--- src/rtl/cache_stage_pkg.sv ---
// Shared definitions for the cache memory-access stage.
//   - load/store request encodings seen on i_ldSt_enable
//   - miss-handling FSM state encodings
//   - address, word and line widths
//   - packed layout of the registered stage output toward writeback
package cache_stage_pkg;

    localparam int ADDR_W     = 16;
    localparam int WORD_W     = 16;
    localparam int LINE_WORDS = 8;
    localparam int LINE_W     = 128;
    localparam int OFF_LSB    = 1;    // addr[0] is ignored (16-bit words)
    localparam int IDX_LSB    = 4;    // first index bit above the word offset

    // 2'b11 is not listed; it is decoded as "no access" by the stage.
    typedef enum logic [1:0] {
        LDST_NONE  = 2'b00,
        LDST_LOAD  = 2'b01,
        LDST_STORE = 2'b10
    } ldst_e;

    typedef enum logic [1:0] {
        ST_IDLE = 2'b00,
        ST_WB   = 2'b01,
        ST_FILL = 2'b10,
        ST_DONE = 2'b11
    } miss_state_e;

    // Everything the stage hands to writeback, latched as one register.
    typedef struct packed {
        logic [WORD_W-1:0] result;
        logic [2:0]        dest_reg;
        logic              we;
        logic [1:0]        bp;
        logic [2:0]        tail_rob;
        logic [ADDR_W-1:0] pc;
        logic [1:0]        ex_vector;
        logic              ticket_we;
    } stage_out_t;

    // Line-aligned memory address: clear the word offset and byte bits.
    function automatic logic [ADDR_W-1:0] line_base(input logic [ADDR_W-1:0] addr);
        return {addr[ADDR_W-1:IDX_LSB], {IDX_LSB{1'b0}}};
    endfunction

endpackage

--- src/rtl/cache_mem_if.sv ---
// Line-granular request/acknowledge port between the data cache and the
// next memory level.
//   mem_req   : request valid, held with address/we/wdata until mem_ack
//   mem_we    : 1 = write back a victim line, 0 = fetch a line
//   mem_addr  : line-aligned address (low four bits always zero)
//   mem_wdata : victim line for a write back
//   mem_ack   : one-cycle completion pulse from memory
//   mem_rdata : fetched line, valid in the mem_ack cycle
// master = cache side, slave = memory side.
interface cache_mem_if;
    import cache_stage_pkg::*;

    logic              mem_req;
    logic              mem_we;
    logic [ADDR_W-1:0] mem_addr;
    logic [LINE_W-1:0] mem_wdata;
    logic              mem_ack;
    logic [LINE_W-1:0] mem_rdata;

    modport master (
        output mem_req,
        output mem_we,
        output mem_addr,
        output mem_wdata,
        input  mem_ack,
        input  mem_rdata
    );

    modport slave (
        input  mem_req,
        input  mem_we,
        input  mem_addr,
        input  mem_wdata,
        output mem_ack,
        output mem_rdata
    );

endinterface

--- src/rtl/cache_stage_miss_fsm.sv ---
// Miss sequencer for the direct-mapped data cache.
// Decides stall, walks an optional victim write back followed by a line
// fill on the memory port, and tells the array owner when to install the
// fetched line.
// Ports:
//   clk, rst_n        clock, asynchronous active-low reset
//   i_access          a load/store that must touch the cache this cycle
//   i_hit             the indexed line is valid with a matching tag
//   i_victim_dirty    the indexed line holds modified data
//   i_victim_addr     line address of the current occupant of the index
//   i_fill_addr       line address of the requested data
//   i_victim_line     current contents of the indexed line
//   mem               memory port (cache side)
//   o_stall           pipeline must hold its inputs
//   o_fill_we         install mem_rdata into the indexed line this edge
//
// state   | meaning
// --------+----------------------------------------------------------
// IDLE    | no miss outstanding; a missing access raises stall now
// WB      | dirty victim being written back, waiting for mem_ack
// FILL    | requested line being fetched, waiting for mem_ack
// DONE    | line installed; access hits this cycle, stall released
module cache_miss_fsm
    import cache_stage_pkg::*;
(
    input  logic              clk,
    input  logic              rst_n,
    input  logic              i_access,
    input  logic              i_hit,
    input  logic              i_victim_dirty,
    input  logic [ADDR_W-1:0] i_victim_addr,
    input  logic [ADDR_W-1:0] i_fill_addr,
    input  logic [LINE_W-1:0] i_victim_line,
    cache_mem_if.master       mem,
    output logic              o_stall,
    output logic              o_fill_we
);

    miss_state_e       r_state;
    miss_state_e       w_next;
    logic              w_stall;
    logic              w_fill_we;
    logic              w_req;
    logic              w_we;
    logic [ADDR_W-1:0] w_addr;
    logic [LINE_W-1:0] w_wdata;

    always_ff @(posedge clk or negedge rst_n) begin
        if (!rst_n) begin
            r_state <= ST_IDLE;
        end else begin
            r_state <= w_next;
        end
    end

    // Request fields come straight from the held pipeline inputs and the
    // untouched victim entry, so they stay stable until mem_ack without
    // extra holding registers. A reset returns the state to IDLE, which
    // drops mem_req in the same instant.
    always_comb begin
        w_next    = r_state;
        w_stall   = 1'b0;
        w_fill_we = 1'b0;
        w_req     = 1'b0;
        w_we      = 1'b0;
        w_addr    = '0;
        w_wdata   = '0;
        unique case (r_state)
            ST_IDLE: begin
                if (i_access && !i_hit) begin
                    w_stall = 1'b1;
                    w_next  = i_victim_dirty ? ST_WB : ST_FILL;
                end
            end
            ST_WB: begin
                w_stall = 1'b1;
                w_req   = 1'b1;
                w_we    = 1'b1;
                w_addr  = i_victim_addr;
                w_wdata = i_victim_line;
                if (mem.mem_ack) begin
                    w_next = ST_FILL;
                end
            end
            ST_FILL: begin
                w_stall = 1'b1;
                w_req   = 1'b1;
                w_addr  = i_fill_addr;
                if (mem.mem_ack) begin
                    w_fill_we = 1'b1;
                    w_next    = ST_DONE;
                end
            end
            ST_DONE: begin
                w_next = ST_IDLE;
            end
            default: begin
                w_next = ST_IDLE;
            end
        endcase
    end

    assign mem.mem_req   = w_req;
    assign mem.mem_we    = w_we;
    assign mem.mem_addr  = w_addr;
    assign mem.mem_wdata = w_wdata;
    assign o_stall       = w_stall;
    assign o_fill_we     = w_fill_we;

endmodule

--- src/rtl/cache_stage.sv ---
// Memory-access pipeline stage behind the TLB lookup.
// Holds a direct-mapped, write-back, write-allocate data cache of LINES
// lines x 8 sixteen-bit words, performs loads/stores on hits, and registers
// the result plus forwarded control toward writeback. Misses are handed to
// cache_miss_fsm, which stalls the pipe while the line is exchanged.
// Ports:
//   clk, rst_n              clock, asynchronous active-low reset
//   i_enable_cache          output register enable from hazard control
//   i_tlblookup_result      physical address / ALU result
//   i_dataReg               store data
//   i_ldSt_enable           00 none, 01 load, 10 store, 11 none
//   i_ex_vector_input       nonzero: excepting instruction, no cache access
//   i_destReg_addr_input, i_we_input, i_bp_input, i_tail_rob_input,
//   i_pc_input, i_ticketWE_input   forwarded control
//   o_cache_result          load data for loads, else i_tlblookup_result
//   o_*_output              registered copies of the forwarded control
//   o_stall_cache           miss outstanding; upstream must hold inputs
//   mem                     line request port to the next memory level
// Address split: tag = addr[15:4+log2(LINES)], index = addr[3+log2(LINES):4],
// word offset = addr[3:1].
module cache_stage
    import cache_stage_pkg::*;
#(
    parameter int LINES = 4
) (
    input  logic              clk,
    input  logic              rst_n,
    input  logic              i_enable_cache,
    input  logic [ADDR_W-1:0] i_tlblookup_result,
    input  logic [WORD_W-1:0] i_dataReg,
    input  logic [1:0]        i_ldSt_enable,
    input  logic [2:0]        i_destReg_addr_input,
    input  logic              i_we_input,
    input  logic [1:0]        i_bp_input,
    input  logic [2:0]        i_tail_rob_input,
    input  logic [ADDR_W-1:0] i_pc_input,
    input  logic [1:0]        i_ex_vector_input,
    input  logic              i_ticketWE_input,
    output logic [WORD_W-1:0] o_cache_result,
    output logic [2:0]        o_destReg_addr_output,
    output logic              o_we_output,
    output logic [1:0]        o_bp_output,
    output logic [2:0]        o_tail_rob_output,
    output logic [ADDR_W-1:0] o_pc_output,
    output logic [1:0]        o_ex_vector_output,
    output logic              o_ticketWE_output,
    output logic              o_stall_cache,
    cache_mem_if.master       mem
);

    localparam int IDX_W = $clog2(LINES);
    localparam int TAG_W = ADDR_W - IDX_LSB - IDX_W;

    // Cache arrays. Only valid/dirty are reset; tags and data are
    // meaningless until their valid bit is set.
    logic [LINES-1:0]  r_valid;
    logic [LINES-1:0]  r_dirty;
    logic [TAG_W-1:0]  r_tag  [LINES];
    logic [LINE_W-1:0] r_data [LINES];

    stage_out_t        r_out;
    stage_out_t        w_out_next;

    logic [IDX_W-1:0]  w_idx;
    logic [TAG_W-1:0]  w_tag;
    logic [2:0]        w_off;
    logic              w_is_load;
    logic              w_is_store;
    logic              w_access;
    logic              w_hit;
    logic              w_victim_dirty;
    logic [LINE_W-1:0] w_line;
    logic [WORD_W-1:0] w_word;
    logic [ADDR_W-1:0] w_victim_addr;
    logic [ADDR_W-1:0] w_fill_addr;
    logic              w_stall;
    logic              w_fill_we;
    logic              w_store_commit;

    assign w_idx = i_tlblookup_result[IDX_LSB +: IDX_W];
    assign w_tag = i_tlblookup_result[ADDR_W-1 -: TAG_W];
    assign w_off = i_tlblookup_result[OFF_LSB +: 3];

    assign w_is_load  = (i_ldSt_enable == LDST_LOAD);
    assign w_is_store = (i_ldSt_enable == LDST_STORE);
    // Excepting instructions never touch the cache, so they can never stall.
    assign w_access   = (w_is_load || w_is_store) && (i_ex_vector_input == 2'b00);

    assign w_hit          = r_valid[w_idx] && (r_tag[w_idx] == w_tag);
    assign w_victim_dirty = r_valid[w_idx] && r_dirty[w_idx];
    assign w_line         = r_data[w_idx];
    assign w_word         = w_line[{w_off, 4'b0000} +: WORD_W];
    assign w_victim_addr  = {r_tag[w_idx], w_idx, 4'b0000};
    assign w_fill_addr    = line_base(i_tlblookup_result);

    // A store commits only on the edge where the output register also
    // advances; with enable low the whole access simply retries.
    assign w_store_commit = i_enable_cache && w_access && w_is_store && w_hit && !w_stall;

    cache_miss_fsm u_miss_fsm (
        .clk            (clk),
        .rst_n          (rst_n),
        .i_access       (w_access),
        .i_hit          (w_hit),
        .i_victim_dirty (w_victim_dirty),
        .i_victim_addr  (w_victim_addr),
        .i_fill_addr    (w_fill_addr),
        .i_victim_line  (w_line),
        .mem            (mem),
        .o_stall        (w_stall),
        .o_fill_we      (w_fill_we)
    );

    always_ff @(posedge clk or negedge rst_n) begin
        if (!rst_n) begin
            r_valid <= '0;
            r_dirty <= '0;
        end else if (w_fill_we) begin
            r_valid[w_idx] <= 1'b1;
            r_dirty[w_idx] <= 1'b0;
        end else if (w_store_commit) begin
            r_dirty[w_idx] <= 1'b1;
        end
    end

    always_ff @(posedge clk) begin
        if (w_fill_we) begin
            r_tag[w_idx]  <= w_tag;
            r_data[w_idx] <= mem.mem_rdata;
        end else if (w_store_commit) begin
            r_data[w_idx][{w_off, 4'b0000} +: WORD_W] <= i_dataReg;
        end
    end

    // While stalled the register takes an all-zero bubble so no write
    // enable reaches writeback before the access really completes.
    always_comb begin
        w_out_next = '0;
        if (!w_stall) begin
            w_out_next.result    = (w_access && w_is_load) ? w_word : i_tlblookup_result;
            w_out_next.dest_reg  = i_destReg_addr_input;
            w_out_next.we        = i_we_input;
            w_out_next.bp        = i_bp_input;
            w_out_next.tail_rob  = i_tail_rob_input;
            w_out_next.pc        = i_pc_input;
            w_out_next.ex_vector = i_ex_vector_input;
            w_out_next.ticket_we = i_ticketWE_input;
        end
    end

    always_ff @(posedge clk or negedge rst_n) begin
        if (!rst_n) begin
            r_out <= '0;
        end else if (i_enable_cache) begin
            r_out <= w_out_next;
        end
    end

    assign o_cache_result        = r_out.result;
    assign o_destReg_addr_output = r_out.dest_reg;
    assign o_we_output           = r_out.we;
    assign o_bp_output           = r_out.bp;
    assign o_tail_rob_output     = r_out.tail_rob;
    assign o_pc_output           = r_out.pc;
    assign o_ex_vector_output    = r_out.ex_vector;
    assign o_ticketWE_output     = r_out.ticket_we;
    assign o_stall_cache         = w_stall;

endmodule
--- src/flat_wrapper.sv ---
// flat-port wrapper written by rule: the top's interface ports become plain ports
module cache_stage_flat import cache_stage_pkg::*;
#(
    parameter int LINES = 4
)
  (clk, rst_n, i_enable_cache, i_tlblookup_result, i_dataReg, i_ldSt_enable, i_destReg_addr_input, i_we_input, i_bp_input, i_tail_rob_input, i_pc_input, i_ex_vector_input, i_ticketWE_input, o_cache_result, o_destReg_addr_output, o_we_output, o_bp_output, o_tail_rob_output, o_pc_output, o_ex_vector_output, o_ticketWE_output, o_stall_cache, mem_mem_req, mem_mem_we, mem_mem_addr, mem_mem_wdata, mem_mem_ack, mem_mem_rdata);
  cache_mem_if mem_i ();
  input  logic clk;
  input  logic rst_n;
  input  logic i_enable_cache;
  input  logic [ADDR_W-1:0] i_tlblookup_result;
  input  logic [WORD_W-1:0] i_dataReg;
  input  logic [1:0] i_ldSt_enable;
  input  logic [2:0] i_destReg_addr_input;
  input  logic i_we_input;
  input  logic [1:0] i_bp_input;
  input  logic [2:0] i_tail_rob_input;
  input  logic [ADDR_W-1:0] i_pc_input;
  input  logic [1:0] i_ex_vector_input;
  input  logic i_ticketWE_input;
  output logic [WORD_W-1:0] o_cache_result;
  output logic [2:0] o_destReg_addr_output;
  output logic o_we_output;
  output logic [1:0] o_bp_output;
  output logic [2:0] o_tail_rob_output;
  output logic [ADDR_W-1:0] o_pc_output;
  output logic [1:0] o_ex_vector_output;
  output logic o_ticketWE_output;
  output logic o_stall_cache;
  output wire logic [$bits(mem_i.mem_req)-1:0] mem_mem_req;
  output wire logic [$bits(mem_i.mem_we)-1:0] mem_mem_we;
  output wire logic [$bits(mem_i.mem_addr)-1:0] mem_mem_addr;
  output wire logic [$bits(mem_i.mem_wdata)-1:0] mem_mem_wdata;
  input wire logic [$bits(mem_i.mem_ack)-1:0] mem_mem_ack;
  input wire logic [$bits(mem_i.mem_rdata)-1:0] mem_mem_rdata;
  assign mem_mem_req = mem_i.mem_req;
  assign mem_mem_we = mem_i.mem_we;
  assign mem_mem_addr = mem_i.mem_addr;
  assign mem_mem_wdata = mem_i.mem_wdata;
  assign mem_i.mem_ack = mem_mem_ack;
  assign mem_i.mem_rdata = mem_mem_rdata;
  cache_stage #(.LINES(LINES)) u_core (.clk(clk), .rst_n(rst_n), .i_enable_cache(i_enable_cache), .i_tlblookup_result(i_tlblookup_result), .i_dataReg(i_dataReg), .i_ldSt_enable(i_ldSt_enable), .i_destReg_addr_input(i_destReg_addr_input), .i_we_input(i_we_input), .i_bp_input(i_bp_input), .i_tail_rob_input(i_tail_rob_input), .i_pc_input(i_pc_input), .i_ex_vector_input(i_ex_vector_input), .i_ticketWE_input(i_ticketWE_input), .o_cache_result(o_cache_result), .o_destReg_addr_output(o_destReg_addr_output), .o_we_output(o_we_output), .o_bp_output(o_bp_output), .o_tail_rob_output(o_tail_rob_output), .o_pc_output(o_pc_output), .o_ex_vector_output(o_ex_vector_output), .o_ticketWE_output(o_ticketWE_output), .o_stall_cache(o_stall_cache), .mem(mem_i));
endmodule
--- config.mk ---
export PLATFORM = ihp-sg13g2
export DESIGN_NAME = cache_stage_flat
export DESIGN_NICKNAME = d
export VERILOG_FILES = /design/src/rtl/cache_stage_pkg.sv /design/src/rtl/cache_mem_if.sv /design/src/rtl/cache_stage_miss_fsm.sv /design/src/rtl/cache_stage.sv /design/src/flat_wrapper.sv
export SDC_FILE = /design/constraint.sdc
export NUM_CORES = 1
export LEC_CHECK = 0
export ABC_AREA = 1
export BUFFER_PORTS_ARGS = -buffer_cell sg13g2_buf_2
export CAP_MARGIN = 20
export CORE_MARGIN = 20
export CORE_UTILIZATION = 45
export CTS_CLUSTER_SIZE = 8
export DETAILED_ROUTE_END_ITERATION = 7
export PLACE_DENSITY_LB_ADDON = 0.2
export REMOVE_ABC_BUFFERS = 1
export SYNTH_ARGS = -nofsm -noshare
export SYNTH_HDL_FRONTEND = slang
export SYNTH_SLANG_ARGS = --single-unit
--- constraint.sdc ---
create_clock -name clk -period 6.1 [get_ports clk]
set_clock_uncertainty 0.15 [all_clocks]
set_input_delay 1.22 -clock clk [delete_from_list [all_inputs] [get_ports clk]]
set_output_delay 1.22 -clock clk [all_outputs]
set_load 0.1 [all_outputs]
### After elaboration in Yosys (flattened, before gate mapping)

Memory sizes are Yosys's and may differ from the RTL's.
Cells that the tools add are included.

| word-level totals | value |
|---|---|
| register bits | 54 |
| memory bits (writable) | 552 |
| logic and storage cells | 334 |
| memories | 2 |

| operators by class | value |
|---|---|
| $add $sub $neg | 1 |
| magnitude comparators | 2 |
| equality and inequality tests | 9 |
| shifts and indexed selects | 3 |
| mux-type cells | 156 |
| bitwise operators | 132 |
| reduce and logical (&&, ||, !) cells | 18 |

Memories:

| name | depth | bits a word | read ports | clocked after memory_dff | wr ports | line | source |
|---|---|---|---|---|---|---|---|
| u_core.r_data | 4 | 128 | 1 | 0 | 1 | cache_stage.sv:59 | `logic [LINE_W-1:0] r_data [LINES];` |
| u_core.r_tag | 4 | 10 | 1 | 0 | 1 | cache_stage.sv:58 | `logic [TAG_W-1:0] r_tag [LINES];` |

Operators with widths:

| kind | count |
|---|---|
| 128-bit 2-to-1 mux | 2 |
| 1-bit 2-to-1 mux | 140 |
| 1-bit bitwise OR | 128 |
| 16-bit by 9-bit variable shift with 128-bit output (first input constant) | 1 |
| 128-bit by 8-bit indexed part select with 16-bit output | 1 |
| 16-bit by 9-bit indexed part select with 128-bit output | 1 |
| 44-bit 2-to-1 mux | 1 |
| 16-bit one-hot mux with 2 select lines | 1 |
| 16-bit 2-to-1 mux | 1 |
| 10-bit == test | 1 |
| 1-bit logical AND | 10 |
| 7-bit negation with 9-bit output | 1 |
| 2-bit 2-to-1 mux | 4 |
| 4-bit 2-to-1 mux | 2 |
| 4-bit bitwise OR | 2 |
| 2-bit one-hot mux with 4 select lines | 1 |
| 2-bit == test (second input constant) | 3 |
| 2-bit inequality test (second input constant) | 3 |
| 4-bit AND | 1 |
| 1-bit binary-select mux with 2-bit select | 2 |
| 2-bit by 1-bit == test with 1-bit output (second input constant) | 2 |
| 2-bit zero test | 2 |
| 4-bit NOT | 1 |
| 2-bit by 3-bit less-than comparator with 1-bit output (second input constant) | 1 |
| other kinds (8) | 9 |

### Depth between registers and ports, before layout

Gate-level depths: netlist of run 1.

| depth | value |
|---|---|
| depth after elaboration | 13 |
| mapped depth | 25 |

### Hierarchy

From an unflattened synthesis of run 1, not the netlist that was laid out.

| unflattened totals | value |
|---|---|
| cells, all modules | 4,174 |
| area, all modules | 67,154.2 um^2 |

Modules (own cells, without submodules):

| module | times used | cells each | area an instance (um^2) | seq. area each (um^2) |
|---|---|---|---|---|
| cache_stage | 1 | 3,954 | 64,877.2 | 29,589.2 |
| cache_miss_fsm | 1 | 220 | 2,277.1 | 98.0 |

### Worst setup path after synthesis of run 1

OpenSTA, ideal clock, no wires.

| path | value |
|---|---|
| path type | input to output |
| start point | in i_tlblookup_result[4] |
| end point | out mem_mem_wdata[127] |
| data arrival time | 2,894 ps |
| data required time | 4,730 ps |
| path slack | 1,836 ps |
| stages on the path | 11 |
| cell sequence | buf_8 nand2_2 buf_8 inv_2 buf_1 buf_1 buf_1 buf_2 a22oi_1 and2_1 nor2_1 |

| on the way | value |
|---|---|
| word-level cells in the longest chain between the ends | 2 |

Ends and longest elaborated chain:

| element | line | source |
|---|---|---|
| from (decl) | flat_wrapper.sv:11 | `input logic [ADDR_W-1:0] i_tlblookup_result;` |
| memory 4 x 128 bit | n/a |  |
| 128-bit 2-to-1 mux | cache_stage_miss_fsm.sv:68 | `unique case (r_state)` |
| to (decl) | flat_wrapper.sv:33 | `output wire logic [$bits(mem_i.mem_wdata)-1:0] mem_mem_wdata;` |

Every way passes these cells.

### Final worst setup path of run 1

| path | value |
|---|---|
| start point | in i_tlblookup_result[4] |
| end point | out mem_mem_wdata[43] |

Same word-level chain as after synthesis.

==> flow_metrics.env, run 1 <==
export IMPL_worstPathArrival_ps=3800
export IMPL_drive_above_1_share=0.237
export IMPL_hold_class="reg -> reg"
export IMPL_antenna_found_initial=3
export IMPL_critical_path_class="in -> out"
export IMPL_pin_count=385
export IMPL_cts_buffer_depth=3
export IMPL_cts_root_buf="buf_16"
export IMPL_vias=29800
export IMPL_drt_iter0_drc=1734
export IMPL_hold_viol=0
export IMPL_start_util=0.455
export IMPL_crit_chain="buf_2, buf_1, nor2_2, buf_1, buf_1, buf_1, buf_1, buf_1, buf_1, buf_1, a22oi_1, and2_1, nor2_1, buf_2"
export IMPL_status="finished, violations left"
export IMPL_ir_worst_vdd_mv=11.7
export IMPL_failed_checks="max-fanout violations"
export IMPL_drv_fanout=1
export IMPL_maxCapViolations=0
export IMPL_cts_buffers=93
export IMPL_cts_setup_buffers=0
export IMPL_tns_ps=0
export IMPL_fin_crit_ps=5170
export IMPL_grt_max_degree=17
export IMPL_synth_cell_area_sq_um=62800
export IMPL_htree_num_levels=4
export IMPL_dr_pass1_iters=5
export IMPL_crit_start="i_tlblookup_result[4]"
export IMPL_grt_pass1_vias=30400
export IMPL_worst_pin_slew_ps=614
export IMPL_wl_microns=174000
export IMPL_synth_cell_type_count=34
export IMPL_hp_start="u_core.o_pc_output[8]"
export IMPL_power_density_nw_per_um2=226
export IMPL_worstPathRequired_ps=4730
export IMPL_gr_total_overflow=0
export IMPL_die_width_microns=414
export IMPL_cp_end_kind="output port"
export IMPL_max_stage_delay_ps=260
export IMPL_max_freq_ghz=0.193
export IMPL_yosys_warnings=1
export IMPL_die_area_sq_um=171000
export IMPL_wl_metal2_microns=79100
export IMPL_dr_wl_metal3_microns=86500
export IMPL_critPathSlowestCell="buf_1"
export IMPL_worstPathMaxFanout=8
export IMPL_post_drt_wl_per_cell_microns=33.5
export IMPL_wl_metal4_microns=7460
export IMPL_cts_tree="done"
export IMPL_placement_setup_worst_slack_ps=1010
export IMPL_layout_setup_ws_ps=931
export IMPL_cts_sinks=606
export IMPL_ys_seq_area_frac=0.473
export IMPL_dp_hpwl_microns=137000
export IMPL_rsz0062_at_grt="no"
export IMPL_clock_latency_ps=350
export IMPL_tap_cells=0
export IMPL_syn_mean_instance_area_sq_um=15.3
export IMPL_ctsHoldBuffers=0
export IMPL_die_height_microns=414
export IMPL_r2r_start="u_core.r_tag[3][5]"
export IMPL_place_congestion=0.569
export IMPL_p_leak_uw=4.51
export IMPL_netlist_instances=4107
export IMPL_remaining_drc_errors=0
export IMPL_setup_viol=0
export IMPL_grt_pass1_wl_microns=245000
export IMPL_ctsResizeCount=0
export IMPL_port_buffers=380
export IMPL_crit_path_start_kind="input pin"
export IMPL_yosys_register_bits=606
export IMPL_areaGrowthSynthToFinish_pct=14.6
export IMPL_core_area_sq_um=138000
export IMPL_crit_top_cell="buf_1"
export IMPL_path_clk_slew_ps=20
export IMPL_routed_via_density=5.75
export IMPL_num_rows=98
export IMPL_slew_violations=0
export IMPL_drtAntennaViolNets=0
export IMPL_fin_crit_sh=0.847
export IMPL_maxSlewHeadroom=0.755
export IMPL_nets=5364
export IMPL_grt_util_all_layers=0.128
-- area by class of cell --
| class | count | area, sq um |
|---|---|---|
| multi-input combinational | 3090 | 27300 |
| clock inverter | 1 | 7.26 |
| tie | 556 | 4040 |
| inverter | 78 | 459 |
| timing repair buffer | 745 | 6100 |
| fill | 8118 | 66200 |
| clock buffer | 97 | 4400 |
| sequential | 606 | 29700 |
| antenna | 1 | 5.44 |
-- sequential cells by signal (all words and copies together) (netlist names) --
name and count:
u_core.o_ex_vector_output 2, u_core.r_dirty 4, u_core.o_ticketWE_output 1, u_core.u_miss_fsm.r_state 2
u_core.r_tag 40, u_core.o_pc_output 16, u_core.o_tail_rob_output 3, u_core.r_data 512
u_core.o_cache_result 16, u_core.o_we_output 1, u_core.o_bp_output 2, u_core.o_destReg_addr_output 3
u_core.r_valid 4
-- cell families (layout without fill, tap and decap cells) --
group	after synthesis	after routing	synth area share
flops	606	606	0.473
simple gates	2679	2679	0.365
buf+inv	409	921	0.0928
xor+xnor	4	4	0.000925
mux	3	3	0.000867
compound gates	404	404	0.0670
other cells	2	557	0.000231
-- final timing paths --
check / to / slack (ps) / depth (start not counted)
worst min register to register: u_core.o_pc_output[8] / 140 / 2
worst max-delay path: mem_mem_wdata[43] / 930 / 14
worst min-delay path: u_core.o_pc_output[8] / 140 / 2
max in group asynchronous: u_core.o_cache_result[10] / 4260 / 3
worst max register to register: u_core.r_data[3][101] / 2970 / 19
min in group asynchronous: u_core.o_ticketWE_output / 980 / 1
-- per-stage QoR --
step           power (uW)  hold slack [ps]  cells  cell area, sq um   util
2_1_floorplan       11300              112   4330             61400      -
3_3_place_gp        12600              125   5075             67500  0.489
3_5_place_dp        12700              128   5075             67500  0.489
4_1_cts             16200              134   5173             72000  0.521
5_1_grt             16800              151   5173             72000  0.521
6_report            16200              139   5174             72000  0.521
-- per-layer routing --
| metal | part of all wire | vias to the layer above | track usage |
|---|---|---|---|
| Metal1 | - | 15200 | - |
| Metal2 | 0.46 | 13800 | 0.281 |
| Metal3 | 0.50 | 827 | 0.232 |
| Metal4 | 0.043 | 27 | 0.00310 |
| Metal5 | 0.0029 | - | 0.000752 |
-- worst max-delay path: cells and delay by family --
family	cells	cell delay, ps
buf+inv	10	2100
simple gates	3	360
compound gates	1	100
-- where the power goes --
group	internal [uW]	switching (uW)
logic	1350	2830
clock network	2310	1250
registers	7790	719
total	11400	4800
-- cell usage in the layout, fill, tap and decap left out --
| master | synthesis | final |
|---|---|---|
| a21o_1 | 13 | 13 |
| a21oi_1 | 64 | 64 |
| a21oi_2 | 1 | 1 |
| a221oi_1 | 8 | 8 |
| a22oi_1 | 252 | 252 |
| and2_1 | 114 | 114 |
| and3_1 | 1 | 1 |
| antennanp | 0 | 1 |
| buf_1 | 153 | 363 |
| buf_16 | 33 | 97 |
| buf_2 | 29 | 382 |
| dfrbpq_1 | 606 | 606 |
| inv_1 | 71 | 71 |
| inv_2 | 5 | 6 |
| inv_8 | 2 | 2 |
| mux2_1 | 3 | 3 |
| nand2_1 | 1244 | 1244 |
| nand2_2 | 719 | 719 |
| nand2b_1 | 28 | 28 |
| nand3_1 | 205 | 205 |
| nand3b_1 | 2 | 2 |
| nand4_1 | 4 | 4 |
| nor2_1 | 290 | 290 |
| nor2_2 | 16 | 16 |
| nor2b_1 | 12 | 12 |
| nor2b_2 | 4 | 4 |
| nor3_1 | 24 | 24 |
| nor4_1 | 11 | 11 |
| o21ai_1 | 66 | 66 |
| or4_1 | 5 | 5 |
| tiehi | 1 | 552 |
| tielo | 1 | 4 |
| xnor2_1 | 4 | 4 |
-- cells in the mapped netlist --
cell type	number	area share
nand2b_1	28	0.0040
a21o_1	13	0.0026
nor2_1	290	0.034
dfrbpq_1	606	0.47
nor2b_1	12	0.0017
nor4_1	11	0.0019
buf_4	26	0.0060
inv_2	5	0.00058
buf_8	90	0.034
inv_8	2	0.00058
nor2b_2	4	0.00081
a21oi_1	64	0.0092
nand2_1	1244	0.14
a22oi_1	252	0.044
a21oi_2	1	0.00023
nand3b_1	2	0.00040
nor3_1	24	0.0035
inv_1	71	0.0062
tiehi	1	0.00012
xnor2_1	4	0.00092
mux2_1	3	0.00087
and3_1	1	0.00020
buf_1	153	0.018
nand2_2	719	0.12
and2_1	114	0.016
or4_1	5	0.0012
nand3_1	205	0.030
nor2_2	16	0.0028
nand4_1	4	0.00069
buf_2	29	0.0042
tielo	1	0.00012
buf_16	33	0.024
o21ai_1	66	0.0095
a221oi_1	8	0.0018
(Power assumes the default switching activity.)
==> inputs of run 2 (changes only) <==
--- a/config.mk
+++ b/config.mk
@@ -5,7 +5,7 @@
 export SDC_FILE = /design/constraint.sdc
 export NUM_CORES = 1
 export LEC_CHECK = 0
-export ABC_AREA = 1
+export ABC_AREA = 0
 export BUFFER_PORTS_ARGS = -buffer_cell sg13g2_buf_2
 export CAP_MARGIN = 20
 export CORE_MARGIN = 20
==> constraint.sdc (replaced) <==
create_clock -name clk -period 4.4 [get_ports clk]
set_clock_uncertainty 0.15 [all_clocks]
set_input_delay 0.88 -clock clk [delete_from_list [all_inputs] [get_ports clk]]
set_output_delay 0.88 -clock clk [all_outputs]
set_load 0.1 [all_outputs]
==> run 2 against run 1 <==
  * The run still ends with max-fanout violations unresolved
  * Register-to-register slack lost 1600 ps
  * Flip-flop and latch count did not move
  * Synthesized area grew 21%
  * Sequential power is 46% higher
  * Cell area grew 23%
  * Hold slack worse by 3.3 ps
  * Global-route usage down 0.58 points
  * Non-clock buffer count up 181
  * Utilization is 0.50 points higher
  * Routed wire length rose by 15%
  * Clock power up 40%
  * Clock-buffer cell count did not move
==> flow_metrics.env, run 2 <==
export IMPL_n_fill_cell=9310
export IMPL_ys_seq_area_frac=0.389
export IMPL_areaGrowthSynthToFinish_pct=15.8
export IMPL_ctsHoldBuffers=0
export IMPL_synth_comb_area_leader="multiplexers"
export IMPL_fin_area_sq_um=88300
export IMPL_grt_max_degree=17
export IMPL_hold_viol=0
export IMPL_num_rows=108
export IMPL_nets=5542
export IMPL_p_leak_uw=5.54
export IMPL_place_congestion=0.512
export IMPL_antenna_found_initial=2
export IMPL_top_register="u_core.r_data"
export IMPL_yosys_register_bits=606
export IMPL_start_util=0.454
export IMPL_ir_worst_vdd_mv=3.37
export IMPL_fin_crit_sh=0.854
export IMPL_worst_pin_slew_ps=1220
export IMPL_cp_end_kind="output port"
export IMPL_power_density_nw_per_um2=305
export IMPL_wl_metal2_microns=98600
export IMPL_drtAntennaViolNets=0
export IMPL_drt_iter0_drc=1884
export IMPL_yosysMostFrequentCell="mux2_1"
export IMPL_clock_latency_ps=340
export IMPL_drv_fanout=1
export IMPL_grt_pass1_vias=34700
export IMPL_holdPathEnd="u_core.o_pc_output[6]"
export IMPL_tns_ps=0
export IMPL_netlist_instances=4313
export IMPL_holdPathStages=2
export IMPL_synth_xor_area_share=0.00190
export IMPL_yosys_warnings=1
export IMPL_remaining_drc_errors=0
export IMPL_wl_metal4_microns=5630
export IMPL_cts_setup_buffers=0
export IMPL_critical_path_class="in -> out"
export IMPL_dp_hpwl_microns=155000
export IMPL_syn_mean_instance_area_sq_um=17.7
export IMPL_synthMuxAreaShare=0.342
export IMPL_hold_class="reg -> reg"
export IMPL_drive_above_1_share=0.108
export IMPL_core_area_sq_um=168000
export IMPL_synth_common_cells="mux2_1 (1209), dfrbpq_1 (606), nand2_1 (441), o21ai_1 (434), buf_1 (403)"
export IMPL_cts_tree="done"
export IMPL_wl_microns=199000
export IMPL_cts_buffers=93
export IMPL_htree_num_levels=4
export IMPL_post_drt_wl_per_cell_microns=37.2
export IMPL_die_height_microns=452
export IMPL_pin_count=385
export IMPL_final_common_cell="mux2_1"
export IMPL_status="finished, violations left"
export IMPL_maxSlewHeadroom=0.514
export IMPL_path_clk_slew_ps=20
export IMPL_max_freq_ghz=0.266
export IMPL_port_buffers=380
export IMPL_synth_cell_type_count=36
export IMPL_cts_sinks=606
export IMPL_r2r_start="u_core.u_miss_fsm.r_state[1]"
export IMPL_worstPathRequired_ps=3370
export IMPL_regArea_sq_um=29700
export IMPL_failed_checks="max-fanout violations"
export IMPL_worstPathArrival_ps=2730
export IMPL_reg2regPathDepth=8
export IMPL_gr_total_overflow=0
export IMPL_final_cell_mix="mux2_1 (1209), dfrbpq_1 (606), tiehi (552)"
export IMPL_largest_registers="u_core.r_data: 512 flops, u_core.r_tag: 40 flops"
export IMPL_dr_pass1_iters=4
export IMPL_crit_path_start_kind="input pin"
export IMPL_fin_crit_ps=3760
export IMPL_grt_pass1_wl_microns=285000
export IMPL_synth_compound_area_share=0.0882
export IMPL_rr_endpoint="u_core.r_data[0][39]"
export IMPL_worstPathMaxFanout=8
export IMPL_diodes=0
export IMPL_multi_input_area_sq_um=41500
export IMPL_synth_ff_type="dfrbpq_1"
export IMPL_die_area_sq_um=204000
export IMPL_synth_area_leaders="dfrbpq_1 (39%), mux2_1 (29%), mux4_1 (5.4%), o21ai_1 (5.2%), nand2_1 (4.2%)"
export IMPL_die_width_microns=452
export IMPL_synth_top_area_frac=0.389
export IMPL_cts_buffer_depth=3
export IMPL_cts_root_buf="buf_16"
export IMPL_hp_start="u_core.o_pc_output[6]"
export IMPL_tap_cells=0
export IMPL_largest_register_ffs=512
export IMPL_setup_viol=0
export IMPL_regToRegSetupSlack_ps=1360
export IMPL_routed_via_density=6.34
export IMPL_synthSimpleGateAreaFrac=0.112
export IMPL_maxCapViolations=0
export IMPL_rsz0062_at_grt="no"
export IMPL_dr_wl_metal3_microns=94900
export IMPL_vias=33900
export IMPL_slew_violations=0
export IMPL_yosys_area_top_type="dfrbpq_1"
export IMPL_dpl_cell_area_sq_um=83900
export IMPL_synth_cell_area_sq_um=76300
export IMPL_grt_util_all_layers=0.123
export IMPL_ctsResizeCount=0
run 2: per-layer routing:
layer / track usage / up-vias / share of wire
Metal2: 0.282 / 15900 / 0.49
Metal1: - / 17200 / -
Metal4: 0.00339 / 16 / 0.028
Metal3: 0.211 / 745 / 0.48
Metal5: 0 / - / 0.00058
run 2: per-stage QoR:
| stage | total power [uW] | hold slack [ps] | instances | utilization | setup slack [ps] |
|---|---|---|---|---|---|
| after global routing | 28000 | 155 | 5351 | 0.526 | 546 |
| after global placement | 21600 | 127 | 5253 | 0.500 | 687 |
| final | 26900 | 136 | 5351 | 0.526 | 642 |
| after floorplan | 19600 | 120 | 4327 | - | -9000 |
| after detailed placement | 21900 | 130 | 5253 | 0.500 | 634 |
| after CTS | 26900 | 139 | 5351 | 0.526 | 644 |
run 2: cells by family after synthesis:
| group | after synthesis |
|---|---|
| multiplexers | 1317 |
| AO/OA/AOI/OAI | 736 |
| XOR/XNOR | 10 |
| other | 2 |
| buffers and inverters | 562 |
| AND/OR/NAND/NOR | 1080 |
| flip-flops | 606 |
run 2: cell type report:
type / count / share of cell area
sequential: 606 / 0.336
timing repair buffer: 926 / 0.0971
tie: 556 / 0.0457
inverter: 22 / 0.00140
clock inverter: 1 / 0.0000822
clock buffer: 97 / 0.0498
multi-input combinational: 3143 / 0.470
run 2: worst max-delay path, stage by stage:
cell	delay (ps)
buf_2	210
buf_4	220
buf_1	210
mux4_1	210
xnor2_1	100
and4_1	190
and4_1	240
a21oi_1	290
buf_16	170
run 2: worst max-delay path by stage:
stage | start | end | slack (ps)
2_1_floorplan | i_tlblookup_result[5] | u_core.r_data[1][64] | -9000
3_3_place_gp | i_tlblookup_result[5] | o_stall_cache | 690
3_5_place_dp | i_tlblookup_result[5] | u_core.r_data[0][27] | 630
4_1_cts | i_tlblookup_result[5] | o_stall_cache | 640
5_1_grt | i_tlblookup_result[5] | o_stall_cache | 550
6_report | i_tlblookup_result[5] | o_stall_cache | 640
run 2: power by group:
| part | internal, uW | total (uW) | switching, uW |
|---|---|---|---|
| Clock | 3200 | 4990 | 1780 |
| Combinational | 4350 | 9520 | 5180 |
| Sequential | 11100 | 12400 | 1340 |
==> inputs of run 3 (changes only) <==
--- a/config.mk
+++ b/config.mk
@@ -9,7 +9,7 @@
 export BUFFER_PORTS_ARGS = -buffer_cell sg13g2_buf_2
 export CAP_MARGIN = 20
 export CORE_MARGIN = 20
-export CORE_UTILIZATION = 45
+export CORE_UTILIZATION = 50
 export CTS_CLUSTER_SIZE = 8
 export DETAILED_ROUTE_END_ITERATION = 7
 export PLACE_DENSITY_LB_ADDON = 0.2
==> run 3 against run 2 <==
  * The run still ends with max-fanout violations unresolved
  * Cell area decreased by 0.48%
  * Total power decreased by 0.37%
  * Clock power about the same
  * Critical path depth increased by 1
  * Cell count barely moved
  * Flip-flop and latch count is the same
  * Clock-buffer cell count is the same
  * Utilization up 5.8 points
  * Setup slack got worse by 85 ps
  * Maximum frequency shrank 2.2%
  * Global-route usage increased by 0.91 points
  * Hold slack gained 2.2 ps
  * Largest cell class unchanged
  * Highest routed layer unchanged
==> flow_metrics.env, run 3 (synthesis gave the netlist of run 2 again) <==
export IMPL_regToRegSetupSlack_ps=1460
export IMPL_largest_registers="u_core.r_data: 512 flops, u_core.r_tag: 40 flops"
export IMPL_cts_setup_buffers=0
export IMPL_grt_max_degree=17
export IMPL_power_share_switching=0.309
export IMPL_crit_end="mem_mem_wdata[20]"
export IMPL_critPathSlowestCell="nor3_1"
export IMPL_setup_viol=0
export IMPL_clock_latency_ps=340
export IMPL_p_leak_uw=4.47
export IMPL_path_clk_slew_ps=30
export IMPL_die_width_microns=431
export IMPL_comb_power_share=0.350
export IMPL_power_density_nw_per_um2=305
export IMPL_hold_viol=0
export IMPL_start_util=0.507
export IMPL_place_congestion=0.515
export IMPL_diodes=0
export IMPL_clkPwrFrac=0.186
export IMPL_max_stage_delay_ps=270
export IMPL_core_area_sq_um=150000
export IMPL_p_seq_frac=0.464
export IMPL_p_sw_uw=8280
export IMPL_antenna_found_initial=1
export IMPL_status="finished, violations left"
export IMPL_final_common_cell="mux2_1"
export IMPL_post_drt_wl_per_cell_microns=36.3
export IMPL_slew_violations=0
export IMPL_final_cell_mix="mux2_1 (1209), dfrbpq_1 (606), tiehi (552)"
export IMPL_grt_pass1_wl_microns=280000
export IMPL_drive_above_1_share=0.105
export IMPL_num_rows=102
export IMPL_htree_num_levels=4
export IMPL_max_freq_ghz=0.260
export IMPL_cts_buffers=93
export IMPL_gr_total_overflow=0
export IMPL_cts_buffer_depth=3
export IMPL_areaGrowthSynthToFinish_pct=15.2
export IMPL_tap_cells=0
export IMPL_worstPathArrival_ps=2810
export IMPL_rr_endpoint="u_core.r_data[2][121]"
export IMPL_maxSlewHeadroom=0.701
export IMPL_die_height_microns=431
export IMPL_dr_pass1_iters=5
export IMPL_worstPathMaxFanout=8
export IMPL_hold_class="reg -> reg"
export IMPL_wl_microns=194000
export IMPL_n_fill_cell=7870
export IMPL_critical_path_class="in -> out"
export IMPL_ir_worst_vdd_mv=6.27
export IMPL_reg2regPathDepth=8
export IMPL_routed_via_density=6.39
export IMPL_top_register="u_core.r_data"
export IMPL_worstPathRequired_ps=3370
export IMPL_fin_hold_ws_ps=138
export IMPL_nets=5546
export IMPL_failed_checks="max-fanout violations"
export IMPL_fin_crit_sh=0.873
export IMPL_pin_count=385
export IMPL_grt_pass1_vias=34600
export IMPL_drtAntennaViolNets=0
export IMPL_p_int_uw=18500
export IMPL_crit_path_start_kind="input pin"
export IMPL_ctsHoldBuffers=0
export IMPL_ctsResizeCount=0
export IMPL_placement_setup_worst_slack_ps=508
export IMPL_critPathTopFamily="buffers and inverters"
export IMPL_vias=34200
export IMPL_dp_hpwl_microns=152000
export IMPL_die_area_sq_um=185000
export IMPL_rsz0062_at_grt="no"
export IMPL_crit_start="i_tlblookup_result[4]"
export IMPL_port_buffers=380
export IMPL_layout_setup_ws_ps=557
export IMPL_cts_sinks=606
export IMPL_drv_fanout=1
export IMPL_cts_root_buf="buf_16"
export IMPL_maxCapViolations=0
export IMPL_grt_util_all_layers=0.132
export IMPL_worst_pin_slew_ps=749
export IMPL_remaining_drc_errors=0
export IMPL_cts_tree="done"
export IMPL_largest_register_ffs=512
export IMPL_cp_end_kind="output port"
export IMPL_path_depth=10
export IMPL_crit_chain="buf_2, buf_2, buf_2, buf_1, buf_1, buf_1, mux2_1, nor2_1, nor3_1, buf_8"
export IMPL_fin_crit_ps=3840
export IMPL_critical_path_buf_inv_count=7
export IMPL_r2r_start="u_core.u_miss_fsm.r_state[1]"
export IMPL_drt_iter0_drc=1834
==> run 3: changes by cell type in the layout (fill, tap and decap cells not counted), sizes merged <==
cell	change
buf	+4
==> run 3: power by group through the flow <==
stage | combinational (uW) | sequential, uW | clock (uW)
5_1_grt | 10100 | 12700 | 5170
6_report | 9400 | 12400 | 4980
3_3_place_gp | 9120 | 12400 | 0
3_5_place_dp | 9310 | 12500 | 0
2_1_floorplan | 7250 | 12400 | 0
4_1_cts | 9370 | 12400 | 4980
==> run 3: worst min-delay path by stage <==
stage                                start                     endpoint  cells past startpoint
5_1_grt          u_core.o_cache_result[14]    u_core.o_cache_result[14]                      2
4_1_cts          u_core.o_cache_result[14]    u_core.o_cache_result[14]                      2
3_3_place_gp         u_core.o_pc_output[4]        u_core.o_pc_output[4]                      2
2_1_floorplan            u_core.r_dirty[2]            u_core.r_dirty[2]                      2
3_5_place_dp   u_core.o_tail_rob_output[1]  u_core.o_tail_rob_output[1]                      2
6_report             u_core.o_pc_output[9]        u_core.o_pc_output[9]                      2
==> run 3: stage by stage <==
stage,power (uW),cells,cell area (sq um),setup TNS [ps],utilization
floorplan,19600,4327,75300,-3990510,-
global placement,21500,5257,83500,0,0.555
detailed placement,21800,5257,83500,0,0.555
CTS,26800,5355,87900,0,0.584
global route,27900,5355,87900,0,0.584
finish,26800,5355,87900,0,0.584
==> run 3: tightest hold or removal path, delay by kind of cell (launching register included) <==
kind               cells  cell delay [ps]
DFF                    1              180
AOI/OAI and AO/OA      1               40
and+or+nand+nor        1               40
==> run 3: cell type report <==
type                       count  area, sq um  share of cell area
clock buffer                  97         4400              0.0501
clock inverter                 1         7.26           0.0000826
inverter                      22          123             0.00140
multi-input combinational   3143        41500               0.472
sequential                   606        29700               0.338
tie                          556         4040              0.0459
timing repair buffer         930         8150              0.0928
==> run 3: metal layers <==
metal / track usage / vias up / share of wire / wire [microns]
Metal1: - / 17200 / - / -
Metal2: 0.309 / 16100 / 0.49 / 96000
Metal3: 0.222 / 913 / 0.47 / 90700
Metal4: 0.00353 / 15 / 0.037 / 7090
Metal5: 0.000788 / - / 0.0021 / 400
